==> config.mk <==
export PLATFORM = ihp-sg13g2
export DESIGN_NAME = tinycore_bus_mem
export DESIGN_NICKNAME = d
export VERILOG_FILES = /design/src/rtl/tinycore_bus_mem.sv
export SDC_FILE = /design/constraint.sdc
export NUM_CORES = 2
export LEC_CHECK = 0
export ABC_AREA = 1
export BUFFER_PORTS_ARGS = -buffer_cell sg13g2_buf_1
export CAP_MARGIN = 10
export CORE_MARGIN = 20
export CORE_UTILIZATION = 50
export DETAILED_ROUTE_END_ITERATION = 6
export PLACE_DENSITY = 0.68
export RECOVER_POWER = 50
export SETUP_SLACK_MARGIN = 0.15
export SKIP_CTS_REPAIR_TIMING = 1
export SLEW_MARGIN = 30
export SYNTH_ARGS = -nofsm -noshare
export SYNTH_HDL_FRONTEND = slang
export SYNTH_SLANG_ARGS = --single-unit
==> constraint.sdc <==
create_clock -name clk -period 2.6 [get_ports clk]
set_clock_uncertainty 0.05 [all_clocks]
set_input_delay 0 -clock clk [delete_from_list [all_inputs] [get_ports clk]]
set_output_delay 0 -clock clk [all_outputs]
set_load 0.03 [all_outputs]
==> src/rtl/tinycore_bus_mem.sv <==
// tinycore_bus_mem: memory-side responder for the tinycore CPU bus.
// Holds program/data RAM, fills it from a byte-stream loader while the core
// is held in reset, then releases the core and serves its reads and writes.
// Optional feature macro: TINYCORE_MEM_PROTECT_EN makes the loaded image
// read-only in RUN and pulses wp_fault on every blocked write.
module tinycore_bus_mem #(
    parameter int ADDR_SZ   = 8,
    parameter int DATA_SZ   = 8,
    parameter int MEM_DEPTH = 1 << ADDR_SZ
) (
    input  logic               clk,
    input  logic               reset,
    input  logic [ADDR_SZ-1:0] addr,
    input  logic [DATA_SZ-1:0] data_i,
    input  logic               we,
    output logic [DATA_SZ-1:0] data_o,
    input  logic               ld_valid,
    input  logic [DATA_SZ-1:0] ld_data,
    input  logic               ld_last,
    output logic               ld_ready,
    output logic               core_reset_n,
    output logic               ld_ovf,
    output logic               wp_fault
);

    typedef enum logic [1:0] {
        LOAD    = 2'd0,
        RELEASE = 2'd1,
        RUN     = 2'd2
    } state_t;

    // Index width of the implemented array; out-of-range addresses are
    // filtered before indexing so the low bits never alias.
    localparam int                 IDX_W     = (MEM_DEPTH > 1) ? $clog2(MEM_DEPTH) : 1;
    localparam logic [ADDR_SZ:0]   DEPTH_EXT = (ADDR_SZ + 1)'(MEM_DEPTH);
    localparam logic [ADDR_SZ-1:0] LAST_PTR  = ADDR_SZ'(MEM_DEPTH - 1);

    logic [DATA_SZ-1:0] mem [MEM_DEPTH];

    state_t             state_q, state_d;
    logic [ADDR_SZ-1:0] ld_ptr_q, ld_ptr_d;
    logic               ld_ovf_q, ld_ovf_d;
    logic [DATA_SZ-1:0] data_o_q, data_o_d;
    logic               core_reset_n_q, core_reset_n_d;

    logic               xfer;
    logic               addr_in_range;
    logic               wr_blocked;
    logic               mem_we;
    logic [IDX_W-1:0]   mem_waddr;
    logic [DATA_SZ-1:0] mem_wdata;

    assign xfer          = ld_valid && ld_ready;
    assign addr_in_range = ({1'b0, addr} < DEPTH_EXT);

`ifdef TINYCORE_MEM_PROTECT_EN
    logic [ADDR_SZ:0] prog_len_q, prog_len_d;
    logic             wp_fault_q;

    assign wr_blocked = (state_q == RUN) && we && addr_in_range
                        && ({1'b0, addr} < prog_len_q);

    // Capture the image length on the transfer that ends the load
    always_comb begin
        prog_len_d = prog_len_q;
        if ((state_q == LOAD) && xfer && (ld_last || (ld_ptr_q == LAST_PTR))) begin
            prog_len_d = {1'b0, ld_ptr_q} + (ADDR_SZ + 1)'(1);
        end
    end

    // Image length and write-protect fault pulse registers
    always_ff @(posedge clk) begin
        if (reset) begin
            prog_len_q <= '0;
            wp_fault_q <= 1'b0;
        end else begin
            prog_len_q <= prog_len_d;
            wp_fault_q <= wr_blocked;
        end
    end

    assign wp_fault = wp_fault_q;
`else
    assign wr_blocked = 1'b0;
    assign wp_fault   = 1'b0;
`endif

    // State register plus loader pointer, overflow flag and registered outputs
    always_ff @(posedge clk) begin
        if (reset) begin
            state_q        <= LOAD;
            ld_ptr_q       <= '0;
            ld_ovf_q       <= 1'b0;
            data_o_q       <= '0;
            core_reset_n_q <= 1'b0;
        end else begin
            state_q        <= state_d;
            ld_ptr_q       <= ld_ptr_d;
            ld_ovf_q       <= ld_ovf_d;
            data_o_q       <= data_o_d;
            core_reset_n_q <= core_reset_n_d;
        end
    end

    // Next-state: load until ld_last or the array is full, one release cycle, then run
    always_comb begin
        state_d  = state_q;
        ld_ptr_d = ld_ptr_q;
        ld_ovf_d = ld_ovf_q;
        case (state_q)
            LOAD: begin
                if (xfer) begin
                    if (ld_last) begin
                        state_d = RELEASE;
                    end else if (ld_ptr_q == LAST_PTR) begin
                        state_d  = RELEASE;
                        ld_ovf_d = 1'b1;
                    end
                    if (ld_ptr_q != LAST_PTR) begin
                        ld_ptr_d = ld_ptr_q + ADDR_SZ'(1);
                    end
                end
            end
            RELEASE: state_d = RUN;
            RUN:     state_d = RUN;
            default: state_d = LOAD;
        endcase
    end

    // Outputs: loader handshake, core release, read data and RAM write port select
    always_comb begin
        ld_ready       = (state_q == LOAD) && !reset;
        core_reset_n_d = (state_d == RUN);
        data_o_d       = '0;
        mem_we         = 1'b0;
        mem_waddr      = ld_ptr_q[IDX_W-1:0];
        mem_wdata      = ld_data;
        case (state_q)
            LOAD: begin
                mem_we = xfer;
            end
            RUN: begin
                if (addr_in_range) begin
                    data_o_d = mem[addr[IDX_W-1:0]];
                end
                if (we && addr_in_range && !wr_blocked && !reset) begin
                    mem_we    = 1'b1;
                    mem_waddr = addr[IDX_W-1:0];
                    mem_wdata = data_i;
                end
            end
            default: ;
        endcase
    end

    // RAM write port; contents deliberately survive reset
    always_ff @(posedge clk) begin
        if (mem_we) begin
            mem[mem_waddr] <= mem_wdata;
        end
    end

    assign data_o       = data_o_q;
    assign core_reset_n = core_reset_n_q;
    assign ld_ovf       = ld_ovf_q;

endmodule

After elaboration in Yosys (flattened, before gate mapping):

Memory sizes are Yosys's and may differ from the RTL's. A register that Yosys moved wholly into a read port is not among the register bits.
Index checks and enable logic that the tools add are counted.

* flip-flop bits (word level): 12
* bits in writable memories: 2048
* output and inout port bits: 12
* memories: 1

* add/subtract/negate cells: 1
* equality and inequality tests: 5
* muxes and demuxes: 12
* bitwise operators: 2
* reductions and logical operators: 9

Memory list
* mem: depth 256, bits a word 8, rd ports 1, clocked after memory_dff 1, write ports 1, line 38 `logic [DATA_SZ-1:0] mem [MEM_DEPTH];`

Operators with widths (number)
* two-way mux 8 bit: 4
* adder 8 x 1 -> 8 bit, second input constant: 1
* equality test 8 bit, second input constant: 1
* inequality test 8 bit, second input constant: 1
* two-way mux 2 bit: 3
* equality test 2 bit, second input constant: 2
* one-hot mux 2 bit (2 select lines): 1
* AND reduction 4 bit: 1
* OR reduction 2 bit: 2
* logical AND 1 bit: 3
* two-way mux 1 bit: 3
* AND reduction 3 bit: 1
* equality test 2 x 1 -> 1 bit, second input constant: 1
* logical NOT 2 bit: 1
* NOT 1 bit: 2
* one-hot mux 1 bit (2 select lines): 1
* logical NOT 1 bit: 1

Depth between registers and ports, before layout:

* depth in word-level cells: 6
* mapped depth: 20
* gate-level depth less buffers: 14

Worst setup path after synthesis:

No wires, ideal clock.

* kind: reg2reg
* from: register state_q[1]
* to: memory mem[229][7]
* library setup time: 130 ps
* data arrival time: 1616 ps
* required time: 2420 ps
* slack: 804 ps
* stages on the path, launching flop included: 13
* buffers on the path: 5
* clock period less this slack: 1796 ps
* cells stage by stage: dfrbpq_1 nor3_1 nand2_1 buf_2 a21oi_2 nand2_2 nor2_1 buf_8 buf_8 nand2_1 buf_4 buf_8 o21ai_1

* cells in the longest elaborated chain, start to end: 6
* elaborated cells between the ends (all ways): 9
* those cells by class: 1 x eq/ne; 5 x mux; 3 x reduce/logical

RTL lines
* start: declaration: line 40 `state_t state_q, state_d;`
* start signal: assignment: line 97 `state_q <= state_d;`
* logical NOT 2 bit: line 132 `ld_ready = (state_q == LOAD) && !reset;`
* logical AND 1 bit: line 132
* net ld_ready: line 20 `output logic ld_ready,`
* logical AND 1 bit: line 53 `assign xfer = ld_valid && ld_ready;`
* one-hot mux 1 bit (2 select lines): line 138 `case (state_q)`
* two-way mux 1 bit: line 158 `if (mem_we) begin`
* two-way mux 1 bit (implied by the code): line 159 `mem[mem_waddr] <= mem_wdata;`
* end: declaration: line 38

The timed path passes the listed nets, and every way through them passes these cells.

==> impl_metrics.csv <==
group,metric,value,unit
worst_hold_path,hold_start,"mem[155][3]$_DFFE_PP_",
timing,finalHoldViolations,0,
cells_and_area,drive_above_1_share,6.90,%
synth,synth_area_per_cell,16.1,um2
power_and_ir_drop,ir_worst_vdd,0.0158,V
synth,synth_area_leaders,"dfrbpq_1 (52%), o21ai_1 (12%), nand2_1 (9.5%), nand3_1 (5.6%), buf_8 (3.7%)",
cells_and_area,area.growth.synth_to_final,14.3,%
synth,seq_area_frac_synth,52.0,%
global_routing,antenna_found_initial,4,
setup_path,r2r_start,"state_q[0]$_SDFF_PP0_",
status,status,"finished with violations",
synth,yosysTopAreaCellShare,52.0,%
cells_and_area,antenna_cells,0,
setup_path,ff2ff_path_depth,14,
global_routing,grt_max_degree,17,
timing,maxSlewViolCount,0,
detailed_routing,dr.pass1.iters,5,
detailed_routing,vias,91500,
worst_hold_path,hold_path.class,"reg2reg",
timing,post-route-min-period,2.47,ns
floorplanning,taps,0,
placed_design,place_ws,-0.369,ns
placed_design,post-place-cells,14800,
placed_design,place_congestion,0.492,
synth,synth-main-ff-cell,"dfrbpq_1",
detailed_routing,drc,0,
floorplanning,rows,164,
global_routing,grt_pass1_vias,89000,
power_and_ir_drop,power_density,346,mW/mm2
clocking,path_clk_slew,0.03,ns
timing,finalWorstSetupSlack,0.126,ns
setup_path,start_kind,"input pin",
timing,rsz0062_at_grt,"yes",
detailed_routing,via_per_inst,6.01,
synth,synth.yosys.warnings,1,
worst_hold_path,whs_endpoint,"mem[155][3]$_DFFE_PP_",
timing,finalSetupViolCount,0,
floorplanning,die_x,664,um
floorplanning,die_area,0.441,mm2
status,violations,"fanout limit",
detailed_routing,routed_wl,445000,um
setup_path,worstSetupPathType,"in2reg",
clocking,clk_latency,0.47,ns
clocking,cts_tree,"built",
setup_path,end_kind,"flop",
power_and_ir_drop,total_power,0.0771,W
detailed_routing,ant_nets,0,
timing,fanout_violations,1,
clocking,cts-root-buf,"buf_16",
cells_and_area,fin_cells,15200,
job,cap_violations,0,
cells_and_area,fin_nets,15200,
clocking,cts_num_sinks,2067,
setup_path,cp.required,2.83,ns
synth,synth_commonest_cells,"o21ai_1 (2609), nand2_1 (2556), dfrbpq_1 (2067), nand3_1 (1200), inv_1 (596)",
synth,ys_ff_latch,2067,
placed_design,io_buffers,39,
clocking,ctsHtreeMaxLevel,6,
detailed_routing,initialDrtViolationCount,5951,
cells_and_area,num-fill-cells,20900,
synth,synthesis.area,0.195,mm2
synth,postSynthCellCount,12100,
timing,tightest_slew,0.524,ns
clocking,cts_buffer_depth,4,
timing,post-route-period-util,95.2,%
setup_path,arrival,2.70,ns
global_routing,grt_pass1_wl,657000,um
worst_hold_path,holdPathStages,2,
power_and_ir_drop,leakagePower,11400,nW
placed_design,dpl.hpwl,336000,um
floorplanning,die_h,664,um
setup_path,reg2reg_to,"mem[62][1]$_DFFE_PP_",
global_routing,grtUsageTotal,12.5,%
synth,ys_types,28,
timing,fmax,404,MHz
timing,relSlewSlack,79.1,%
floorplanning,coreArea,0.387,mm2
setup_path,r2r_setup_slack,0.18,ns
detailed_routing,wl_per_cell,29.2,um
synth,synth.most_common_cell,"o21ai_1",
clocking,cts_inserted_buffers,340,
floorplanning,start_util,50.4,%
cells_and_area,final_util,57.6,%
setup_path,cp_max_fo,8,
global_routing,gr-total-overflow,0,
floorplanning,io_pins,41,
synth,synth_area_leader_cell,"dfrbpq_1",
## per-stage QoR
step / TNS [ns] / instance area [um2] / hold WS [ns]
6_report: 0 / 223000 / 0.235
5_1_grt: 0 / 223000 / 0.124
4_1_cts: 0 / 222000 / -0.436
2_1_floorplan: 0 / 210000 / 0.0849
3_3_place_gp: -1.04 / 206000 / 0.192
3_5_place_dp: -1.02 / 206000 / 0.200
## sequential cells by signal, summed over array words and instances (netlist names)
name,count
mem,2048
ld_ovf,1
state_q,2
ld_ptr_q,8
data_o,8
## report_power, final
group / switching, W / internal, W
Clock: 0.00995 / 0.0196
Combinational: 0.00279 / 0.00111
Sequential: 0.000120 / 0.0435
Total: 0.0129 / 0.0642
## worst max path at each step
| stage | startpoint | end | slack [ns] |
|---|---|---|---|
| 6_report | addr[0] | data_o[7]$_SDFF_PP0_ | 0.13 |
| 5_1_grt | state_q[0]$_SDFF_PP0_ | mem[244][4]$_DFFE_PP_ | 0.06 |
| 4_1_cts | state_q[0]$_SDFF_PP0_ | mem[246][3]$_DFFE_PP_ | 0.05 |
| 3_5_place_dp | addr[1] | data_o[7]$_SDFF_PP0_ | -0.37 |
| 3_3_place_gp | addr[1] | data_o[7]$_SDFF_PP0_ | -0.35 |
| 2_1_floorplan | state_q[1]$_SDFF_PP0_ | mem[229][7]$_DFFE_PP_ | 0.80 |
## placed cells by master (no fill, tap or decap), types with 207 or more instances in the layout
| cell type | Yosys | final |
|---|---|---|
| tiehi | 1 | 2067 |
| o21ai_1 | 2609 | 2609 |
| inv_1 | 596 | 595 |
| buf_16 | 91 | 352 |
| nand2b_1 | 547 | 547 |
| nor2_1 | 219 | 207 |
| dfrbpq_1 | 2067 | 2067 |
| nand2_1 | 2556 | 2573 |
| nand3_1 | 1200 | 1200 |
| a21oi_1 | 583 | 583 |
| buf_1 | 270 | 1547 |
| nand2_2 | 285 | 268 |
## critical path, cell delays in order
cell	delay (ns)
buf_1	0.10
buf_1	0.43
buf_1	0.41
buf_1	0.26
buf_1	0.27
buf_1	0.20
nand3_1	0.12
nand3_1	0.05
nand3_1	0.09
nand3_1	0.09
nand3_1	0.13
buf_4	0.12
nand3_1	0.04
buf_4	0.09
nand3_1	0.08
a21oi_1	0.21
## cells by family after synthesis
group,count (synthesis),share of synthesized area [%]
simple gates,4958,20.9
compound gates,3201,14.9
flops,2067,52.0
buf+inv,1895,12.1
other cells,2,0.00745
xor+xnor,1,0.00745
## metal layers
layer   global-route usage, %  wire length (um)
Metal2                   29.6            218000
Metal3                   20.4            198000
Metal4                  0.615             27300
Metal5                 0.0841              1250
## layout make-up
cell class              instances  area, um2  area share (%)
flip-flops and latches       2067     101000            45.5
tie cells                    2068      15000            6.74
clock buffers                 350      15900            7.13
multi-input cells            8160      69800            31.4
inverters                     601       3300            1.48
repair buffers               1977      17400            7.80
No activity file was read; power rests on OpenSTA's default activity.
